==> config.mk <==
export PLATFORM = ihp-sg13g2
export DESIGN_NAME = pc_sequencer
export DESIGN_NICKNAME = d
export VERILOG_FILES = /design/src/rtl/pc_sequencer.sv
export SDC_FILE = /design/constraint.sdc
export NUM_CORES = 1
export LEC_CHECK = 0
export BUFFER_PORTS_ARGS = -buffer_cell sg13g2_buf_2
export CORE_MARGIN = 35
export CORE_UTILIZATION = 35
export DETAILED_ROUTE_END_ITERATION = 12
export HOLD_SLACK_MARGIN = 0.15
export SYNTH_ARGS = -nofsm -noshare
export SYNTH_HDL_FRONTEND = slang
export SYNTH_SLANG_ARGS = --single-unit
==> constraint.sdc <==
create_clock -name clk -period 2.1 [get_ports clk]
set_input_delay 0.105 -clock clk [delete_from_list [all_inputs] [get_ports clk]]
set_output_delay 0.105 -clock clk [all_outputs]
set_load 0.01 [all_outputs]
==> src/rtl/pc_sequencer.sv <==
// Y86-style program-counter sequencer: retires completed instructions, picks the next PC,
// and tracks RUN/HALT/FAULT status with saturating retired/taken counters.
module pc_sequencer #(
   parameter int                ADDR_W    = 64,
   parameter logic [ADDR_W-1:0] RESET_PC  = '0,
   parameter logic [ADDR_W-1:0] MEM_LIMIT = ADDR_W'(2**16),
   parameter int                CNT_W     = 32
) (
   input  logic              clk,
   input  logic              rst,
   input  logic              upd_valid,
   input  logic              stall,
   input  logic [3:0]        icode,
   input  logic              Cnd,
   input  logic [ADDR_W-1:0] valC,
   input  logic [ADDR_W-1:0] valM,
   input  logic [ADDR_W-1:0] valP,
   input  logic              exc_adr,
   input  logic              exc_ins,
   input  logic              go,
   input  logic [ADDR_W-1:0] go_pc,
   output logic [ADDR_W-1:0] PC,
   output logic [2:0]        stat,
   output logic [CNT_W-1:0]  retired,
   output logic [CNT_W-1:0]  taken
);

   typedef enum logic [1:0] {RUN, HALT, FAULT} state_t;

   localparam logic [2:0] STAT_AOK = 3'd1;
   localparam logic [2:0] STAT_HLT = 3'd2;
   localparam logic [2:0] STAT_ADR = 3'd3;
   localparam logic [2:0] STAT_INS = 3'd4;

   state_t            state_q, state_d;
   logic [ADDR_W-1:0] pc_q, pc_d;
   logic [2:0]        stat_q, stat_d;
   logic [CNT_W-1:0]  retired_q, retired_d;
   logic [CNT_W-1:0]  taken_q, taken_d;
   logic [ADDR_W-1:0] target;
   logic              accept;
   logic              retire_inc;
   logic              taken_inc;

   always_ff @(posedge clk) begin
      if (rst) begin
         state_q   <= RUN;
         pc_q      <= RESET_PC;
         stat_q    <= STAT_AOK;
         retired_q <= '0;
         taken_q   <= '0;
      end else begin
         state_q   <= state_d;
         pc_q      <= pc_d;
         stat_q    <= stat_d;
         retired_q <= retired_d;
         taken_q   <= taken_d;
      end
   end

   always_comb begin
      target = valP;
      case (icode)
         4'h7:    target = Cnd ? valC : valP;
         4'h8:    target = valC;
         4'h9:    target = valM;
         default: target = valP;
      endcase
   end

   // Exceptions and out-of-range targets leave PC and counters untouched.
   always_comb begin
      state_d    = state_q;
      pc_d       = pc_q;
      stat_d     = stat_q;
      retire_inc = 1'b0;
      taken_inc  = 1'b0;
      accept     = upd_valid && !stall;
      case (state_q)
         RUN: begin
            if (accept) begin
               if (exc_adr) begin
                  stat_d  = STAT_ADR;
                  state_d = FAULT;
               end else if (exc_ins) begin
                  stat_d  = STAT_INS;
                  state_d = FAULT;
               end else if (icode == 4'h0) begin
                  stat_d     = STAT_HLT;
                  state_d    = HALT;
                  retire_inc = 1'b1;
               end else if (target >= MEM_LIMIT) begin
                  stat_d  = STAT_ADR;
                  state_d = FAULT;
               end else begin
                  pc_d       = target;
                  retire_inc = 1'b1;
                  taken_inc  = (icode == 4'h7) && Cnd;
               end
            end
         end
         HALT: begin
            if (go) begin
               if (go_pc >= MEM_LIMIT) begin
                  stat_d  = STAT_ADR;
                  state_d = FAULT;
               end else begin
                  pc_d    = go_pc;
                  stat_d  = STAT_AOK;
                  state_d = RUN;
               end
            end
         end
         default: begin
            state_d = FAULT;
         end
      endcase
      retired_d = (retire_inc && !(&retired_q)) ? retired_q + CNT_W'(1) : retired_q;
      taken_d   = (taken_inc && !(&taken_q)) ? taken_q + CNT_W'(1) : taken_q;
   end

   always_comb begin
      PC      = pc_q;
      stat    = stat_q;
      retired = retired_q;
      taken   = taken_q;
   end

endmodule
# Word level (Yosys, flattened, before mapping)
# Cells that the tools add are included.
# Widths: inputs -> output; s select.
[totals]
reg_bits = 133
input_bits = 268
wordCells = 74
[op_classes]
addsub = 2
n_lt_le_gt_ge = 2
eq_ne = 12
muxes = 38
n_reduce_logical = 15
[ops]
columns = ["operator", "count"]
rows = [
  ["$mux 64", 8],
  ["$pmux 64 s3", 1],
  ["$ge 64x17->1 const B", 2],
  ["$pmux 64 s2", 1],
  ["$add 32x1->32 const B", 2],
  ["$reduce_and 32->1", 2],
  ["$mux 3", 6],
  ["$mux 2", 8],
  ["$ne 2x2->1 const B", 7],
  ["$mux 1", 12],
  ["$eq 4x4->1 const B", 2],
  ["$reduce_and 8->1", 1],
  ["$pmux 3 s2", 1],
  ["$ne 5x5->1 const B", 1],
  ["$eq 4x3->1 const B", 1],
  ["$logic_and 1x1->1", 4],
  ["$logic_not 4->1", 1],
  ["$pmux 2 s2", 1],
  ["$reduce_and 4->1", 1],
  ["$logic_not 1->1", 3],
  ["$reduce_and 3->1", 1],
  ["$eq 2x1->1 const B", 1],
  ["$logic_not 2->1", 1],
  ["$reduce_bool 2->1", 1],
]

# Longest topological paths before layout
# Gate-level depths: netlist of run 1.
[depth]
depth_word = 10
mapped_depth = 12
ltp_nobuf = 7

# Least setup slack after synthesis of run 1
# Ideal clock, no wire load.
[synth_path]
path_kind = "register -> register"
startpoint = "register taken_q[1], in the netlist taken[1]"
endpoint = "register taken_q[21], in the netlist taken[21]"
arrival_time_ps = 1455
required_time_ps = 1978
slack_ps = 523
path_stages_with_launch = 10
n_path_buf = 3
synth_period_minus_slack_ps = 1577
cell_sequence = "dfrbpq_1 and4_1 buf_2 nand4_1 buf_2 nor4_1 nand4_1 buf_2 nor4_1 mux2_1"
[synth_via]
elab_chain_cells = 3
[synth_lines]
columns = ["item", "line", "text"]
rows = [
  ["start: declaration", "39", "logic [CNT_W-1:0] taken_q, taken_d;"],
  ["start signal: assignment", "57", "taken_q <= taken_d;"],
  ["branches (longest 3 deep; another with $add 32x1->32)", "-", ""],
]
# Several ways; the timed one is not identified.
# A chain may end at the register's enable or synchronous reset.

# Worst setup path after layout of run 1
[layout_path]
startpoint = "register retired_q[0], in the netlist retired[0]"
endpoint = "register retired_q[22], in the netlist retired[22]"
[layout_via]
elab_chain_cells = 3
[layout_lines]
columns = ["item", "line", "text"]
rows = [
  ["start: declaration", "38", "logic [CNT_W-1:0] retired_q, retired_d;"],
  ["start signal: assignment", "56", "retired_q <= retired_d;"],
  ["branches (longest 3 deep; another with $add 32x1->32)", "-", ""],
]
# Several ways; the timed one is not identified.

==> flow_summary_export.csv, run 1 <==
group,metric,value,unit
run_status,outcome,"finished with violations",
run_status,violations,"fanout limit",
global_route,grt_pass1_vias,8196,
power,power_density,351.6,nW/um^2
floorplanning,initial_utilization,0.3603,
cts,cts_buffers,49,
final_layout,nets,1715,
synthesis,synth_seq_cells,133,
routing,dr.pass1.iters,4,
timing,relSlewSlack,0.7905,
routing,wl_metal2,25.95,mm
synthesis,synth_top_area_share,0.4922,
floorplanning,coreArea,36740,sq um
routing,drt_iter0_drc,409,
timing,fin_tns_setup,0,ns
worst_setup_path,critPathArrivalTime,2.14,ns
timing,period_share,0.9001,
final_layout,final-instance-count-excl-fill,1450,
worst_hold_path,hold_class,"primary input to flip-flop",
synthesis,synth_comb_area_leader,"simple AND/OR/NAND/NOR gates",
global_route,grt_max_degree,17,
floorplanning,die_w,264.5,microns
timing,final_max_slew_viol_count,0,
cts,cts_max_level,5,
global_route,grt_pass1_wl,67.97,mm
routing,ant_nets,0,
place,gp_congestion,0.6222,
synthesis,synth_ff_type,"dfrbpq_1",
routing,dr_wl_metal4,963,microns
cts,clk_pin_slew,0.03,ns
floorplanning,pin_count,399,
place,dp.cells,1357,
floorplanning,die_area,69950,sq um
cts,cts_tree,"done",
synthesis,synthXorXnorAreaFrac,0.001097,
floorplanning,fp-row-count,50,
synthesis,yosysSeqAreaShare,0.4922,
worst_setup_path,cp-end-kind,"flip-flop",
cts,clock_latency,0.37,ns
cts,holdBufCountCts,37,
timing,rsz0062_at_grt,"no",
routing,wl_metal3,22.51,mm
synthesis,syn_inst,806,
cts,cts_root_buf,"buf_8",
worst_setup_path,critPathRequiredTime,2.34,ns
routing,totalWireLength,49.55,mm
floorplanning,nWellTaps,0,
routing,drc,0,
synthesis,synth_area,13240,sq um
routing,viasPerCell,5.423,
global_route,track_usage,0.09037,
worst_setup_path,worstSetupStartpointType,"flip-flop",
cts,ctsResizeCount,0,
final_layout,layout-drive-gt1-share,0.3317,
final_layout,areaGrowthSynthToFinish,51.37,%
final_layout,diodes,0,
synthesis,yosys_warnings,1,
worst_setup_path,cp_max_fo,8,
synthesis,synth_compound_area_frac,0.1118,
floorplanning,die_y,264.5,microns
timing,max_slew.worst_pin.slew,0.5254,ns
routing,routedWlPerCell,34.17,microns
global_route,globalRoute.totalOverflow,0,
worst_setup_path,critPathKind,"flip-flop to flip-flop",
synthesis,synthDistinctLibCells,34,
run,drv_cap,0,
global_route,antenna_found_initial,0,
place,dp_hpwl,42.30,mm
place,io_buffers,398,
timing,finalHoldViolCount,0,
timing,timing.fmax,529.1,MHz
power,p_leak,1166,nW
cts,cts_setup_buffers,0,
synthesis,synthSimpleGateAreaFrac,0.2983,
cts,cts.sinks,133,
synthesis,yosysTopAreaCell,"dfrbpq_1",
synthesis,ys_top_cells_by_count,"dfrbpq_1, and2_1, o21ai_1",
timing,timing.final.crit_period,1.890,ns
synthesis,syn_area_per_cell,16.42,sq um
synthesis,netlist_top_cells_area,"dfrbpq_1, and2_1, o21ai_1",
timing,finalClockSkew,0.02059,ns
routing,num_vias,7864,
power,peakVddDrop,0.007944,V
synthesis,synth_most_common_cell,"dfrbpq_1",
timing,finalSetupViolCount,0,
cts,clock_path_buffers,3,
timing,drv_fanout,1,
synthesis,synth.mux.area_fraction,0.04112,
[cells by family (layout without fill, tap and decap cells)]
| group | Yosys count | in the layout |
|---|---|---|
| other cells | 1 | 133 |
| simple gates | 399 | 399 |
| buf+inv | 89 | 601 |
| xor+xnor | 1 | 1 |
| flops | 133 | 133 |
| compound gates | 153 | 153 |
| mux | 30 | 30 |
[stage by stage]
stage          hold WS, ns  utilization  setup WS [ns]  power (mW)  instance area [sq um]
2_1_floorplan       0.2434            -         0.5229       3.596                  14200
3_3_place_gp        0.2631       0.4864         0.1083       3.800                  17870
3_5_place_dp        0.2644       0.4864        0.07953       3.805                  17870
4_1_cts             0.1519       0.5445         0.2088       7.083                  20010
5_1_grt             0.1893       0.5454        0.02579       7.261                  20040
6_report            0.1675       0.5454         0.2099       7.045                  20040
[registers in the layout, summed over array words and instances (netlist names)]
name	flops
PC	64
retired	32
stat	3
state_q	2
taken	32
[area by class of cell]
class,instances,area (sq um)
Multi-Input combinational cell,583,5988
Clock buffer,49,1504
Fill cell,2096,16700
Tie cell,133,965.3
Inverter,29,157.9
Clock inverter,5,27.22
Timing Repair Buffer,518,4881
Sequential cell,133,6516
[path summary, 6_finish.rpt]
kind	startpoint	to	slack (ns)	depth (start not counted)
worst max-delay path	retired[0]$_SDFFE_PP0P_	retired[22]$_SDFFE_PP0P_	0.21	8
worst min-delay path	icode[3]	state_q[0]$_SDFFE_PP0P_	0.17	5
worst max register to register	retired[0]$_SDFFE_PP0P_	retired[22]$_SDFFE_PP0P_	0.21	8
worst min register to register	PC[59]$_SDFFE_PP0P_	PC[59]$_SDFFE_PP0P_	0.27	1
[cells in the final DEF (no fill, tap or decap), types with 39 or more instances in the layout]
cell / netlist / layout
a21oi_1: 59 / 59
buf_2: 15 / 411
tiehi: 1 / 133
nor2b_1: 44 / 44
dfrbpq_1: 133 / 133
nor4_1: 51 / 51
buf_1: 34 / 65
dlygate4sd3_1: 0 / 39
nor2_1: 47 / 47
and2_1: 62 / 62
o21ai_1: 62 / 62
nand3_1: 42 / 42
[critical path, cell delays in order, from the launching register on]
cell and delay (ns):
dfrbpq_1 0.25, and4_2 0.23, nand4_1 0.27, nor4_2 0.27, nand4_1 0.26, nand3_1 0.13, buf_2 0.17, nor3_2 0.06
mux2_1 0.13
[routing by layer]
metal,vias up,track usage,share of wire
Metal1,4174,-,-
Metal3,113,0.1493,0.45
Metal5,-,0.0008888,0.0026
Metal2,3569,0.2163,0.52
Metal4,8,0.001470,0.019
[report_power, final]
part	internal (mW)	switching (mW)	total, mW
sequential	3.44	0.00223	3.44
clock	2.26	0.939	3.20
combinational	0.226	0.179	0.405
Note: power is estimated with default switching activity, not from simulation.
==> run 2: changes to the inputs <==
ABC_AREA = 1   (was not set)
ABC_CLOCK_PERIOD_IN_PS = 2100   (was not set)
CORE_ASPECT_RATIO = 0.9   (was not set)
==> flow_summary_export.csv, run 2 <==
group,metric,value,unit
synthesis,synth_seq_cells,133,
global_route,track_usage,0.09858,
global_route,grt_pass1_wl,77.04,mm
synthesis,synth_area,13840,sq um
final_layout,layout_common_cells,"buf_2, buf_1, inv_1, tiehi, dfrbpq_1",
cts,cts_buffers,49,
final_layout,fillCellCount,2112,
floorplanning,initial_utilization,0.3570,
synthesis,yosysSeqAreaShare,0.4709,
worst_setup_path,crit_slowest_cell,"dfrbpq_2",
cts,cts.sinks,133,
worst_setup_path,crit_top_cell,"nand2_2",
synthesis,netlist_top_cells_area,"dfrbpq_1, nand2_1, inv_1",
cts,cts_root_buf,"buf_8",
power,p_seq_frac,0.480,
routing,totalWireLength,56.17,mm
power,power_frac_clock,0.448,
final_layout,final-instance-count-excl-fill,1779,
synthesis,yosys_warnings,1,
floorplanning,die_area,72320,sq um
worst_setup_path,critPathArrivalTime,2.64,ns
synthesis,syn_inst,956,
global_route,grt_pass1_vias,9686,
final_layout,final_common_cell,"buf_2",
synthesis,syn_area_per_cell,14.48,sq um
power,swShare,0.1649,
worst_setup_path,critPathKind,"flip-flop to flip-flop",
synthesis,yosysTopAreaCell,"dfrbpq_1",
run_status,outcome,"finished with violations",
power,p_comb_frac,0.072,
timing,setup_ws,-0.2996,ns
worst_setup_path,worstSetupStartpointType,"flip-flop",
routing,num_vias,9707,
routing,ant_nets,0,
timing,timing.fmax,416.7,MHz
routing,drt_iter0_drc,796,
final_layout,nets,2042,
place,dp.cells,1610,
run_status,violations,"fanout limit, setup timing",
timing,finalClockSkew,0.007228,ns
global_route,grtUsagemetal2,0.2442,
timing,final_max_slew_viol_count,0,
routing,drc,0,
final_layout,diodes,0,
cts,cts_tree,"done",
global_route,grt_max_degree,17,
global_route,antenna_found_initial,0,
worst_setup_path,cp_slowest_stage_delay,0.19,ns
final_layout,largest_reg_flops,64,
worst_setup_path,worst-path-buf-inv,3,
timing,drv_fanout,1,
worst_setup_path,critPathRequiredTime,2.34,ns
worst_setup_path,crit_family,"simple AND/OR/NAND/NOR gates",
routing,dr.pass1.iters,5,
timing,finalSetupViolCount,63,
place,gp_congestion,0.7219,
routing,routedWlPerCell,31.58,microns
routing,viasPerCell,5.456,
floorplanning,die_w,279.6,microns
cts,clock_latency,0.37,ns
cts,cts_max_level,5,
global_route,busiest_layer,"Metal2",
synthesis,ys_top_cells_by_count,"inv_1, dfrbpq_1, nand2_1",
synthesis,synth_top_area_share,0.4709,
worst_setup_path,cp-end-kind,"flip-flop",
place,dp_hpwl,46.74,mm
timing,rsz0062_at_grt,"yes",
floorplanning,pin_count,399,
floorplanning,die_y,258.6,microns
cts,clk_pin_slew,0.03,ns
place,placed_area,19720,sq um
power,peakVddDrop,0.008887,V
global_route,globalRoute.totalOverflow,0,
power,p_leak,1144,nW
place,io_buffers,398,
power,intPower,5.994,mW
worst_setup_path,worstPathCellList,"nand2_2 -> nor2_2 -> nand2_2 -> nor2_2 -> nand2_2 -> nor2_2 -> nand2_2 -> nor2b_2 -> nand2_2 -> nor2_2 -> nand3_1 -> nor3_2 -> nand3_1 -> nor3_2 -> nand4_1 -> buf_2 -> nor3_2 -> nand3_1 -> buf_2 -> nand3_1 -> buf_1 -> nand2_1 -> a21oi_1",
floorplanning,coreArea,38760,sq um
synthesis,synthDistinctLibCells,34,
timing,period_share,1.143,
global_route,use_metal4,0.006443,
timing,finalHoldViolCount,0,
worst_setup_path,cp_max_fo,7,
global_route,metal3_usage,0.1535,
timing,relSlewSlack,0.8870,
timing,max_slew.worst_pin.slew,0.2833,ns
worst_hold_path,hold_class,"primary input to flip-flop",
floorplanning,nWellTaps,0,
run,drv_cap,0,
power,p_sw,1.184,mW
final_layout,fin_area,23130,sq um
power,power_density,310.4,nW/um^2
final_layout,areaGrowthSynthToFinish,67.16,%
synthesis,synth_ff_type,"dfrbpq_1",
final_layout,layout-drive-gt1-share,0.3693,
floorplanning,fp-row-count,49,
timing,timing.final.crit_period,2.400,ns
timing,timing.hold.ws,0.1702,ns
cts,clock_path_buffers,3,
synthesis,synth_most_common_cell,"inv_1",
timing,fin_tns_setup,-12.69,ns
==> run 2: logic make-up (layout without fill, tap and decap cells) <==
family	after synthesis	in the layout	share of synthesized area
mux	2	2	0.002623
simple gates	391	391	0.2617
other cells	1	133	0.0005245
xor+xnor	10	10	0.01049
flops	133	133	0.4709
buf+inv	201	892	0.09455
compound gates	218	218	0.1592
==> run 2: what timing repair did <==
item                       4_1_cts  5_1_grt
pin swaps                       22       55
hold endpoints to repair        27        0
hold buffers                    39        0
gates resized for setup         50       78
setup endpoints to repair      109      129
setup buffers                   69       23
==> run 2: area by class of cell <==
cell class	count	area, sq um	share of cell area
Clock buffer	51	1519	0.06565
Clock inverter	5	27.22	0.001177
Timing Repair Buffer	697	6855	0.2963
Tie cell	133	965.3	0.04173
Sequential cell	133	6526	0.2821
Multi-Input combinational cell	621	6472	0.2798
Inverter	139	767.5	0.03318
==> run 2: worst paths after layout <==
path,cells after the start,from,slack [ns],to
max reg2reg,23,taken[0]$_SDFFE_PP0P_,-0.30,taken[22]$_SDFFE_PP0P_
max,23,taken[0]$_SDFFE_PP0P_,-0.30,taken[22]$_SDFFE_PP0P_
min,6,icode[2],0.17,stat[0]$_SDFFE_PP1P_
min reg2reg,1,PC[33]$_SDFFE_PP0P_,0.28,PC[33]$_SDFFE_PP0P_
==> run 2: worst reg2reg max path, stage delays in order, from the launching register on <==
cell and delay (ns):
dfrbpq_2 0.19, nand2_2 0.05, nor2_2 0.07, nand2_2 0.06
nor2_2 0.06, nand2_2 0.06, nor2_2 0.07, nand2_2 0.06
nor2b_2 0.06, nand2_2 0.06, nor2_2 0.07, nand3_1 0.13
nor3_2 0.13, nand3_1 0.13, nor3_2 0.14, nand4_1 0.12
buf_2 0.12, nor3_2 0.08, nand3_1 0.16, buf_2 0.16
nand3_1 0.09, buf_1 0.09, nand2_1 0.05, a21oi_1 0.06
==> run 2: power groups by stage <==
stage	registers [mW]	clock network [mW]	logic, mW
CTS	3.44	3.26	0.486
detailed placement	3.47	0	0.422
global route	3.44	3.41	0.554
global placement	3.47	0	0.415
floorplan	3.47	0	0.173
finish	3.45	3.22	0.516
==> run 2: stage by stage <==
stage,total power [mW],setup slack (ns),util
2_1_floorplan,3.646,-0.1629,-
3_3_place_gp,3.888,-0.3705,0.5088
3_5_place_dp,3.894,-0.4153,0.5088
4_1_cts,7.190,-0.2044,0.5833
5_1_grt,7.409,-0.4315,0.5968
6_report,7.179,-0.2996,0.5968
==> run 2: layer usage <==
metal / vias to the layer above / wire length, microns
Metal1: 4876 / -
Metal2: 4407 / 28870
Metal3: 414 / 23810
Metal4: 10 / 3403
Metal5: - / 90
==> run 3: changes to the inputs <==
CORE_MARGIN = not set   (was 35)
==> flow_summary_export.csv, run 3 (synthesized netlist as in run 2, its figures left out) <==
group,metric,value,unit
place,io_buffers,398,
timing,relSlewSlack,0.8888,
global_route,grt_pass1_wl,69.90,mm
power,power_frac_clock,0.447,
worst_setup_path,worstSetupStartpointType,"flip-flop",
worst_hold_path,hold_class,"primary input to flip-flop",
worst_setup_path,reg2regPathDepth,31,
worst_setup_path,reg2reg_to,"taken[2]$_SDFFE_PP0P_",
timing,finalHoldViolCount,0,
timing,fin_tns_setup,-15.85,ns
floorplanning,fp-row-count,49,
floorplanning,coreArea,38760,sq um
worst_hold_path,hold_path_depth,5,
power,p_comb_frac,0.072,
cts,clock_latency,0.37,ns
worst_setup_path,critPathKind,"flip-flop to flip-flop",
floorplanning,die_w,244.6,microns
routing,ant_nets,0,
floorplanning,die_y,223.6,microns
cts,clk_pin_slew,0.03,ns
cts,cts.sinks,133,
timing,max_slew.worst_pin.slew,0.2787,ns
timing,period_share,1.151,
worst_setup_path,cp_slowest_stage_delay,0.18,ns
final_layout,areaGrowthSynthToFinish,70.76,%
routing,drc,0,
worst_setup_path,endpoint,"taken[2]$_SDFFE_PP0P_",
cts,cts_max_level,5,
timing,final_max_slew_viol_count,0,
routing,totalWireLength,48.67,mm
final_layout,layout_common_cells,"buf_2, buf_1, inv_1, tiehi, dfrbpq_1",
routing,viasPerCell,5.380,
place,gp_congestion,0.7404,
run_status,violations,"fanout limit, setup timing",
cts,cts_tree,"done",
power,power_density,303.5,nW/um^2
global_route,antenna_found_initial,0,
power,intPower,6.000,mW
final_layout,largest_reg_flops,64,
global_route,grt_max_degree,17,
worst_setup_path,critPathArrivalTime,2.66,ns
worst_setup_path,regToRegSetupSlack,-0.32,ns
floorplanning,die_area,54700,sq um
run,drv_cap,0,
power,peakVddDrop,0.007181,V
routing,routedWlPerCell,26.76,microns
worst_setup_path,r2r_start,"taken[0]$_SDFFE_PP0P_",
timing,drv_fanout,1,
routing,num_vias,9787,
worst_setup_path,cp_max_fo,2,
place,dp_slack,-0.3502,ns
run_status,outcome,"finished with violations",
floorplanning,nWellTaps,0,
worst_setup_path,cp-startpoint,"taken[0]$_SDFFE_PP0P_",
power,p_leak,1132,nW
power,p_seq_frac,0.480,
timing,finalClockSkew,0.01734,ns
timing,setup_ws,-0.3168,ns
final_layout,nets,2082,
cts,cts_buffers,49,
routing,drt_iter0_drc,612,
worst_setup_path,critPathRequiredTime,2.34,ns
timing,rsz0062_at_grt,"yes",
global_route,grt_pass1_vias,9854,
timing,timing.fmax,413.8,MHz
final_layout,layout-drive-gt1-share,0.3584,
final_layout,diodes,0,
place,placed_area,19730,sq um
cts,clock_path_buffers,3,
worst_setup_path,crit_slowest_cell,"dfrbpq_2",
place,dp_hpwl,37.76,mm
power,finalPower,7.172,mW
cts,cts_root_buf,"buf_8",
floorplanning,initial_utilization,0.3570,
timing,timing.hold.ws,0.1508,ns
timing,finalSetupViolCount,64,
global_route,track_usage,0.1112,
final_layout,final_common_cell,"buf_2",
worst_setup_path,cp-end-kind,"flip-flop",
power,p_sw,1.172,mW
final_layout,fin_area,23630,sq um
worst_setup_path,crit_top_cell,"buf_1",
power,swShare,0.1633,
global_route,globalRoute.totalOverflow,0,
timing,timing.final.crit_period,2.417,ns
floorplanning,pin_count,399,
routing,dr.pass1.iters,4,
==> run 3: changes by cell type in the layout (fill, tap and decap cells not counted), moves of 4 or more <==
cell	before	now
buf_1	186	222
buf_16	19	27
buf_4	7	15
buf_8	63	56
nand2_1	66	71
nand2_2	46	41
buf_2	434	430
==> run 3: layout make-up <==
type	instances	area [sq um]
fill	2027	15130
inverter	139	767.5
timing repair buffer	737	7377
multi-input combinational	621	6450
clock buffer	51	1519
sequential	133	6525
tie	133	965.3
clock inverter	5	27.22
==> run 3: layer usage <==
layer   wire length, microns  up-vias  GRT usage
Metal5                   287        -   0.002375
Metal4                  3200       18    0.01047
Metal3                 20180      366     0.1725
Metal2                 25000     4443     0.2682
Metal1                     -     4960          -
==> run 3: worst min-delay path by stage <==
stage                              from                        to  slack (ns)
floorplan                       exc_ins      stat[2]$_SDFFE_PP0P_        0.23
CTS                               stall  retired[31]$_SDFFE_PP0P_        0.15
detailed placement  PC[45]$_SDFFE_PP0P_       PC[45]$_SDFFE_PP0P_        0.27
global placement    PC[38]$_SDFFE_PP0P_       PC[38]$_SDFFE_PP0P_        0.27
global route                      stall  retired[31]$_SDFFE_PP0P_        0.16
finish                        go_pc[15]       PC[15]$_SDFFE_PP0P_        0.15
==> run 3: timing repair <==
item | in CTS | in global routing
setup buffers | 136 | 36
pin swaps | 21 | 48
cloned | 0 | 0
hold buffers | 39 | 0
hold endpoints to repair | 34 | 0
endpoints found under the setup margin | 64 | 129
resized for setup | 35 | 93
==> run 3: per-stage QoR <==
step	instances	util
2_1_floorplan	1088	-
3_3_place_gp	1610	0.5089
3_5_place_dp	1610	0.5089
4_1_cts	1795	0.5873
5_1_grt	1819	0.6096
6_report	1819	0.6096
==> run 3: worst max-delay path: cells and delay by family (launching register included) <==
| kind | cells | cell delay (ns) |
|---|---|---|
| and+or+nand+nor | 5 | 0.35 |
| buffers and inverters | 26 | 1.77 |
| DFF | 1 | 0.18 |
==> run 3: power by group through the flow <==
stage,clock [mW],combinational (mW),sequential [mW]
global route,3.39,0.566,3.44
global placement,0,0.414,3.47
detailed placement,0,0.421,3.47
CTS,3.25,0.479,3.45
floorplan,0,0.173,3.47
finish,3.21,0.520,3.45
